`config.mk`:
```
export PLATFORM = asap7
export DESIGN_NAME = feistel_cipher_iter
export DESIGN_NICKNAME = d
export VERILOG_FILES = /design/src/rtl/feistel_cipher_iter_pkg.sv /design/src/rtl/feistel_round_f.sv /design/src/rtl/feistel_cipher_iter.sv
export SDC_FILE = /design/constraint.sdc
export NUM_CORES = 1
export LEC_CHECK = 0
export BUFFER_PORTS_ARGS = -buffer_cell BUFx2_ASAP7_75t_R
export CORE_ASPECT_RATIO = 1.1
export CORE_MARGIN = 0.5
export CORE_UTILIZATION = 53
export CORNER = WC
export CTS_BUF_LIST = BUFx8_ASAP7_75t_R
export DETAILED_ROUTE_END_ITERATION = 16
export MAX_ROUTING_LAYER = M5
export PLACE_DENSITY = 0.79
export SLEW_MARGIN = 20
export SYNTH_ARGS = -nofsm -noshare
export SYNTH_HDL_FRONTEND = slang
export SYNTH_HIERARCHICAL = 1
export SYNTH_MINIMUM_KEEP_SIZE = 0
export SYNTH_SLANG_ARGS = --single-unit
```
`constraint.sdc`:
```
# times in ps, capacitances in fF
create_clock -name clock -period 591 [get_ports clock]
set_clock_uncertainty 15 [all_clocks]
set_input_delay 59.1 -clock clock [delete_from_list [all_inputs] [get_ports clock]]
set_output_delay 59.1 -clock clock [all_outputs]
set_load 5 [all_outputs]
```
`src/rtl/feistel_cipher_iter_pkg.sv`:
```
// ---------------------------------------------------------------------------
// feistel_cipher_iter_pkg
//   Shared definitions for the iterative Feistel cipher: FSM state encoding,
//   mode encoding and the width helpers used to size the round counter.
// ---------------------------------------------------------------------------
package feistel_cipher_iter_pkg;

    typedef enum logic [1:0] {
        ST_IDLE = 2'd0,
        ST_RUN  = 2'd1,
        ST_DONE = 2'd2
    } state_t;

    localparam logic MODE_ENC = 1'b0;
    localparam logic MODE_DEC = 1'b1;

    // Number of bits needed to hold the values 0..value-1.
    function automatic int clog2(input int value);
        int width;
        width = 0;
        for (int i = 0; i < 31; i++) begin
            if ((1 << i) < value) begin
                width = i + 1;
            end
        end
        return width;
    endfunction

    // The round counter is at least one bit wide, even for a single round.
    function automatic int cnt_width(input int rounds);
        return (clog2(rounds) < 1) ? 1 : clog2(rounds);
    endfunction

endpackage

```
`src/rtl/feistel_round_f.sv`:
```
// ---------------------------------------------------------------------------
// feistel_round_f
//   Combinational Feistel round function F(R, k).
//   Ports:
//     right      in   HALF_W    right half of the current block
//     round_key  in   2*HALF_W  key for this round
//     f_out      out  HALF_W    round function result
//   R is expanded to 2*HALF_W bits by pairing each bit with its upper
//   neighbour (wrapping), mixed with the round key, and the two halves of
//   the mix are added together with the key LSB; the carry out is dropped.
// ---------------------------------------------------------------------------
module feistel_round_f #(
    parameter int HALF_W = 4
) (
    input  logic [HALF_W-1:0]   right,
    input  logic [2*HALF_W-1:0] round_key,
    output logic [HALF_W-1:0]   f_out
);

    logic [2*HALF_W-1:0] expanded;
    logic [2*HALF_W-1:0] mixed;

    // NOTE: every signal written in always_comb gets a value before any
    // conditional logic, so no path can leave it unassigned and infer a latch.
    always_comb begin
        expanded = '0;
        for (int i = 0; i < HALF_W; i++) begin
            expanded[2*i]   = right[i];
            expanded[2*i+1] = right[(i + 1) % HALF_W];
        end
        mixed = expanded ^ round_key;
        f_out = mixed[2*HALF_W-1:HALF_W] + mixed[HALF_W-1:0]
              + HALF_W'(round_key[0]);
    end

endmodule

```
`src/rtl/feistel_cipher_iter.sv`:
```
// ---------------------------------------------------------------------------
// feistel_cipher_iter
//   Iterative Feistel block cipher: one round per clock on a single shared
//   round-function instance, ROUNDS rounds per 2*HALF_W-bit block.
//   Ports:
//     clock      in   1         rising-edge clock
//     reset      in   1         asynchronous, active-low reset
//     in_valid   in   1         producer offers in_data/in_key/in_mode
//     in_ready   out  1         high only while idle
//     in_data    in   2*HALF_W  plaintext (encrypt) or ciphertext (decrypt)
//     in_key     in   2*HALF_W  cipher key
//     in_mode    in   1         0 = encrypt, 1 = decrypt
//     out_valid  out  1         out_data holds a finished result
//     out_ready  in   1         consumer takes out_data
//     out_data   out  2*HALF_W  result block
//   Key and mode are captured at accept, so the inputs may change freely
//   while a block is in flight.
// ---------------------------------------------------------------------------
module feistel_cipher_iter
    import feistel_cipher_iter_pkg::*;
#(
    parameter int HALF_W = 4,
    parameter int ROUNDS = 4
) (
    input  logic                clock,
    input  logic                reset,
    input  logic                in_valid,
    output logic                in_ready,
    input  logic [2*HALF_W-1:0] in_data,
    input  logic [2*HALF_W-1:0] in_key,
    input  logic                in_mode,
    output logic                out_valid,
    input  logic                out_ready,
    output logic [2*HALF_W-1:0] out_data
);

    localparam int BLK_W = 2 * HALF_W;
    localparam int CNT_W = cnt_width(ROUNDS);
    localparam logic [CNT_W-1:0] LAST_CNT = CNT_W'(ROUNDS - 1);

    state_t state;
    state_t state_next;

    logic [HALF_W-1:0] l_half;
    logic [HALF_W-1:0] r_half;
    logic [BLK_W-1:0]  key_latched;
    logic              mode_latched;
    logic [CNT_W-1:0]  cnt;
    logic [BLK_W-1:0]  out_data_reg;

    logic [CNT_W-1:0]   round_idx;
    int                 rot_amt;
    logic [2*BLK_W-1:0] key_twice;
    logic [BLK_W-1:0]   round_key;
    logic [HALF_W-1:0]  f_val;
    logic               last_round;

    assign in_ready   = (state == ST_IDLE);
    assign out_valid  = (state == ST_DONE);
    assign out_data   = out_data_reg;
    assign last_round = (cnt == LAST_CNT);

    // Decryption walks the key schedule backwards so it undoes encryption.
    // The rotate is taken from a doubled key: the low BLK_W bits of
    // {key,key} >> (BLK_W - n) are key rotated left by n.
    always_comb begin
        round_idx = (mode_latched == MODE_DEC) ? (LAST_CNT - cnt) : cnt;
        rot_amt   = int'(round_idx) % BLK_W;
        key_twice = {key_latched, key_latched};
        round_key = BLK_W'(key_twice >> (BLK_W - rot_amt));
    end

    feistel_round_f #(
        .HALF_W(HALF_W)
    ) u_round_f (
        .right     (r_half),
        .round_key (round_key),
        .f_out     (f_val)
    );

    // NOTE: sequential state uses non-blocking assignments so every register
    // samples the pre-edge values, independent of statement order.
    always_ff @(posedge clock or negedge reset) begin
        if (!reset) begin
            state <= ST_IDLE;
        end else begin
            state <= state_next;
        end
    end

    always_comb begin
        state_next = state;
        case (state)
            ST_IDLE: if (in_valid)   state_next = ST_RUN;
            ST_RUN:  if (last_round) state_next = ST_DONE;
            ST_DONE: if (out_ready)  state_next = ST_IDLE;
            default:                 state_next = ST_IDLE;
        endcase
    end

    // NOTE: these are plain registers (no memory array), so all of them are
    // cleared by reset; a dropped block leaves nothing stale behind.
    always_ff @(posedge clock or negedge reset) begin
        if (!reset) begin
            l_half       <= '0;
            r_half       <= '0;
            key_latched  <= '0;
            mode_latched <= MODE_ENC;
            cnt          <= '0;
            out_data_reg <= '0;
        end else begin
            case (state)
                ST_IDLE: begin
                    if (in_valid) begin
                        l_half       <= in_data[BLK_W-1:HALF_W];
                        r_half       <= in_data[HALF_W-1:0];
                        key_latched  <= in_key;
                        mode_latched <= in_mode;
                        cnt          <= '0;
                    end
                end
                ST_RUN: begin
                    l_half <= r_half;
                    r_half <= l_half ^ f_val;
                    cnt    <= cnt + 1'b1;
                    // The last round's halves are emitted swapped back.
                    if (last_round) begin
                        out_data_reg <= {l_half ^ f_val, r_half};
                    end
                end
                default: begin
                end
            endcase
        end
    end

endmodule
```
==> results by group, run 1 <==
Detailed routing
  – Router iterations before antenna repair: 2
  – Routed wl M4: 40 um
  – Final ANT Viol Nets: 0
  – DRT iter0 DRCs: 19
  – Residual DRC count: 0
  – M2 WL: 169 um
  – Vias/cell: 6.03
  – Avg WL per Cell: 1.50 um
  – Final WL: 496 um
  – Via count: 1989
  – M3 wire length: 272 um

GRT
  – Grt ovf: 0
  – Pin count of the biggest net entering global routing: 30
  – Total GRT Usage: 0.126
  – First-pass GRT wire length: 813 um
  – Vias in the first global route: 1836

Clock tree
  – H-tree depth: 2
  – Clock Tree Buf Depth: 2
  – Num CTS Buffers: 5
  – CTS sink count: 29
  – CTS tree: done
  – Root Buffer: BUFx8
  – Worst-Skew Late Latency: 67 ps
  – Cts hold-fix bufs: 0
  – CTS clk-pin slew, worst paths: 21 ps

Timing
  – RSZ-0062 raised after global routing: yes
  – Tcrit/Tclk final: 1.12
  – Slew headroom: 0.258
  – Min Tclk post-route: 660 ps
  – # setup viols final: 6
  – Final worst slack: -69.5 ps
  – Final Hold Vio Count: 0
  – Max Clock Freq: 1.51 GHz
  – Worst slew pin tran: 237 ps
  – Slew Limit Fails: 0
  – Hold_ws: 7.88 ps

Die
  – Initial Utilization: 0.555
  – Die ar.: 67.8 um^2
  – Row count: 27
  – Chip Height: 8.59 um
  – Placeable Area: 50.0 um^2
  – Die W: 7.90 um
  – Io pins: 31

Synth
  – Syn. warnings: 33
  – Avg Inst Size Synth: 0.139 um^2
  – Cell area after synthesis: 27.7 um^2
  – Area contributors post-synth: DFFASRHQNx1 40%, AO21x1 6.0%, NOR2x1 5.7%, INVx1 4.9%, NAND2x1 4.7%
  – Dominant synthesized flop cell: DFFASRHQNx1
  – Synth top area share: 0.396
  – Top-count cell post-synth: INVx1
  – Post-Synthesis Cells: 200
  – Flops & latches, synth: 29
  – Most common library cells after synthesis: 31 x INVx1, 29 x DFFASRHQNx1, 19 x AO21x1
  – Largest area contributor in the netlist: DFFASRHQNx1
  – Synth async-reset ratio: 1.00
  – Sequential area share after synthesis: 0.396
  – Unique masters post-synth: 29

Placed design
  – Placed Instances: 315
  – DP Worst Slack: -65.4 ps
  – DP HPWL: 369 um
  – Gpl congestion: 0.564
  – Placed Area: 33.0 um^2
  – Port buffer count: 30

Critical path
  – CP max FO: 7
  – CP max stage cell: DFFASRHQNx1
  – R2r startpoint: cnt[0]$_DFFE_PN0P_
  – Critical Path Start: cnt[0]$_DFFE_PN0P_
  – Flop2flop setup slack: -69 ps
  – Worst path cell trace: BUFx3, XNOR2x1, BUFx3, NAND2x1, OA211x2, AO221x1, XNOR2x2, OA22x2, AO22x2, XNOR2x1, XOR2x2, AOI22x1, OA21x2
  – Data arrival time of the critical path: 682 ps
  – Required time worst endpoint: 612 ps
  – Critical Path End Type: flop
  – Crit Path Class: flop to flop
  – WP buf/inv: 2
  – Delay-heaviest family, CP: compound AO/OA/AOI/OAI gates
  – Startpoint Class: flop
  – Slowest stage delay, CP: 98 ps

Layout
  – Diode count: 0
  – Fin cells: 330
  – Share of cells above drive strength 1: 0.373
  – Area Overhead vs Synth: 25.5%
  – Fin area: 34.8 um^2
  – Final Net Count: 297
  – Fillers: 287

Status
  – Status: complete, but fails checks
  – Failing checks: negative setup slack

Hold path
  – HP Class: primary input to flop
  – Worst Hold Launch: in_key[3]

Flow run
  – Maxcap violations: 0
==> kinds of logic after synthesis <==
family,after synthesis,share of synthesized area
compound gates,62,0.253
xor+xnor,19,0.112
fa+ha+maj,1,0.00736
buf+inv,41,0.0815
flops,29,0.396
other cells,1,0.00158
simple gates,47,0.149
==> worst register-to-register path, stage by stage (launching register included) <==
cell,delay (ps)
DFFASRHQNx1,98
BUFx3,39
XNOR2x1,46
BUFx3,46
NAND2x1,15
OA211x2,57
AO221x1,51
XNOR2x2,47
OA22x2,40
AO22x2,42
XNOR2x1,31
XOR2x2,46
AOI22x1,22
OA21x2,36
==> placed cells by master, fill, tap and decap left out, types with 2 or more instances in the layout <==
master       count
XNOR2x1          4
BUFx2           38
DFFASRHQNx1     29
AND2x2           5
AOI22x1          4
OR3x1            4
AO221x1          6
XOR2x2           7
BUFx8            5
XNOR2x2          8
NOR2x1          17
NAND2x1         15
INVx1           31
AO21x1          19
AND3x1           3
OA211x2          9
BUFx3            9
BUFx6f           3
AO32x1           2
TIEHIx1         29
INVx2            2
AOI21x1          6
OA21x2          10
==> through the flow <==
| stage | utilization | setup TNS, ps |
|---|---|---|
| after global routing | 0.697 | -389 |
| after detailed placement | 0.660 | -335 |
| final | 0.697 | -315 |
| after floorplan | - | -169 |
| after global placement | 0.660 | -300 |
| after CTS | 0.695 | -312 |
==> worst paths after layout <==
path,endpoint,depth (start not counted)
worst min register to register,l_half[3]$_DFFE_PN0P_,1
worst max register to register,r_half[3]$_DFFE_PN0P_,13
worst min-delay path,key_latched[3]$_DFFE_PN0P_,2
min in group asynchronous,key_latched[6]$_DFFE_PN0P_,1
max in group asynchronous,out_data[1]$_DFFE_PN0P_,1
worst max-delay path,r_half[3]$_DFFE_PN0P_,13
==> layout make-up <==
type                       count  area (um^2)  area share
inverter                      31         1.36      0.0389
clock inverter                 3        0.204     0.00586
tap                           54         1.57      0.0452
tie                           29         1.27      0.0364
timing repair buffer          50         3.99       0.115
sequential                    29         11.0       0.316
multi-input combinational    129         14.6       0.418
clock buffer                   5        0.875      0.0251
==> per-layer routing <==
layer,GRT usage,share of wire,vias up
M5,0.0300,0.028,0
M2,0.208,0.34,1072
M3,0.208,0.55,117
M4,0.0238,0.081,21
M7,-,0,-
M6,-,0,0
M1,-,-,779
==> timing repair <==
item / CTS / global route
setup endpoints to repair: 7 / 7
cloned: 0 / 0
pin swaps: 13 / 9
hold endpoints to repair: 0 / 0
setup buffers: 6 / 1
resized for setup: 3 / 1
Power of run 1 is left out: the tool's default activity adds up to more than one toggle a clock period on the data nets, which glitch-free logic cannot reach.
==> run 2: changes to the inputs <==
--- a/config.mk
+++ b/config.mk
@@ -12,5 +12,4 @@
 export CORNER = WC
-export CTS_BUF_LIST = BUFx8_ASAP7_75t_R
+export CTS_BUF_LIST = BUFx2_ASAP7_75t_R BUFx4_ASAP7_75t_R BUFx8_ASAP7_75t_R
 export DETAILED_ROUTE_END_ITERATION = 16
-export MAX_ROUTING_LAYER = M5
 export PLACE_DENSITY = 0.79
==> constraint.sdc (replaced) <==
# times in ps, capacitances in fF
create_clock -name clock -period 591 [get_ports clock]
set_clock_uncertainty 15 [all_clocks]
set_input_delay 147.75 -clock clock [delete_from_list [all_inputs] [get_ports clock]]
set_output_delay 147.75 -clock clock [all_outputs]
set_load 5 [all_outputs]
==> results by group, run 2 (synthesized netlist as in run 1, its figures left out) <==
Critical path
  – Most Frequent Cell on Critical Path: XOR2x2
  – CP max stage cell: DFFASRHQNx1
  – Crit Path Class: flop to flop
  – WP buf/inv: 1
  – Worst path cell trace: BUFx6f, XOR2x2, OA211x2, AO221x1, XNOR2x2, AO21x1, FAx1, XOR2x2, AOI22x1, OA21x2
  – CP max FO: 8
  – Critical Path End Type: flop
  – Flop2flop setup slack: -65 ps
  – Required time worst endpoint: 623 ps
  – Delay-heaviest family, CP: compound AO/OA/AOI/OAI gates
  – Startpoint Class: flop
  – Data arrival time of the critical path: 688 ps
  – Slowest stage delay, CP: 113 ps

Layout
  – Diode count: 0
  – Area Overhead vs Synth: 22.2%
  – FF+latch area: 11.0 um^2
  – Final Net Count: 294
  – Fillers: 296
  – Most common cell after layout, fill and taps aside: BUFx2
  – Commonest cells after routing, fill and taps aside: 49 x BUFx2, 31 x INVx1, 29 x DFFASRHQNx1, 29 x TIEHIx1, 20 x AO21x1
  – Fin area: 33.9 um^2
  – Area of the multi-input gates: 14.7 um^2
  – Share of cells above drive strength 1: 0.360

Timing
  – Slew Limit Fails: 0
  – Final Hold Vio Count: 0
  – Worst slew pin tran: 241 ps
  – # setup viols final: 8
  – Final worst slack: -65.2 ps
  – Max Clock Freq: 1.52 GHz
  – Tcrit/Tclk final: 1.11
  – Min Tclk post-route: 656 ps
  – RSZ-0062 raised after global routing: yes
  – Slew headroom: 0.246

Detailed routing
  – Avg WL per Cell: 1.45 um
  – Router iterations before antenna repair: 4
  – Final ANT Viol Nets: 0
  – Final WL: 474 um
  – Residual DRC count: 0
  – Vias/cell: 5.90
  – DRT iter0 DRCs: 50
  – Via count: 1924

Clock tree
  – CTS clk-pin slew, worst paths: 39 ps
  – Cts hold-fix bufs: 0
  – Post-CTS sizing: 0
  – H-tree depth: 2
  – Num CTS Buffers: 5
  – CTS sink count: 29
  – CTS tree: done
  – Root Buffer: BUFx2
  – Clock Tree Buf Depth: 2
  – Worst-Skew Late Latency: 73 ps

Status
  – Failing checks: negative setup slack
  – Status: complete, but fails checks

GRT
  – Vias in the first global route: 1878
  – Total GRT Usage: 0.0956
  – First-pass GRT wire length: 801 um
  – Pin count of the biggest net entering global routing: 30
  – Grt ovf: 0

Die
  – Initial Utilization: 0.555
  – Die ar.: 67.8 um^2
  – Placeable Area: 50.0 um^2
  – Io pins: 31
  – Chip Height: 8.59 um
  – Die W: 7.90 um
  – Row count: 27

Placed design
  – DP HPWL: 371 um
  – Gpl congestion: 0.496
  – Port buffer count: 30
  – Placed Area: 33.1 um^2

Flow run
  – Maxcap violations: 0

Hold path
  – HP Class: flop to flop
[run 2: cell count changes in the layout (fill, tap and decap cells not counted), sizes merged]
cell,delta
AO21,+1
BUF,-2
INV,-3
[run 2: final cells by class]
type | count | area share
tap | 54 | 0.0464
clock buffer | 7 | 0.0181
timing repair buffer | 46 | 0.102
inverter | 31 | 0.0400
sequential | 29 | 0.324
multi-input combinational | 130 | 0.432
tie | 29 | 0.0374
[run 2: through the flow]
| stage | setup slack [ps] | TNS [ps] | std cells | util | hold slack, ps |
|---|---|---|---|---|---|
| 2_1_floorplan | -47.4 | -169 | 228 | - | 68.9 |
| 3_3_place_gp | -60.5 | -294 | 316 | 0.661 | 70.8 |
| 3_5_place_dp | -62.6 | -318 | 316 | 0.661 | 73.3 |
| 4_1_cts | -64.9 | -395 | 326 | 0.678 | 74.4 |
| 5_1_grt | -85.7 | -523 | 326 | 0.678 | 75.9 |
| 6_report | -65.2 | -395 | 326 | 0.678 | 74.2 |
[run 2: worst paths after layout]
kind	cells past startpoint	start	endpoint
max	10	cnt[0]$_DFFE_PN0P_	r_half[1]$_DFFE_PN0P_
min	1	l_half[3]$_DFFE_PN0P_	l_half[3]$_DFFE_PN0P_
max reg2reg	10	cnt[0]$_DFFE_PN0P_	r_half[1]$_DFFE_PN0P_
min reg2reg	1	l_half[3]$_DFFE_PN0P_	l_half[3]$_DFFE_PN0P_
max in group asynchronous	1	reset	r_half[3]$_DFFE_PN0P_
min in group asynchronous	1	reset	key_latched[7]$_DFFE_PN0P_
[run 2: what timing repair did]
action,CTS,global route
endpoints found under the setup margin,7,8
cloned,1,0
pin swaps,3,3
setup buffers,2,0
[run 2: per-layer routing]
metal  part of all wire  vias to the layer above  wire length (um)  global-route usage
M1                    -                      774                 -                   -
M2                 0.35                     1035               166               0.199
M3                 0.54                       95               258               0.205
M4                0.074                       20                35              0.0270
M5                0.030                        0                14              0.0331
M6                    0                        0                 0                   0
M7                    0                        -                 0                   0
Power of run 2 is left out for the same reason.
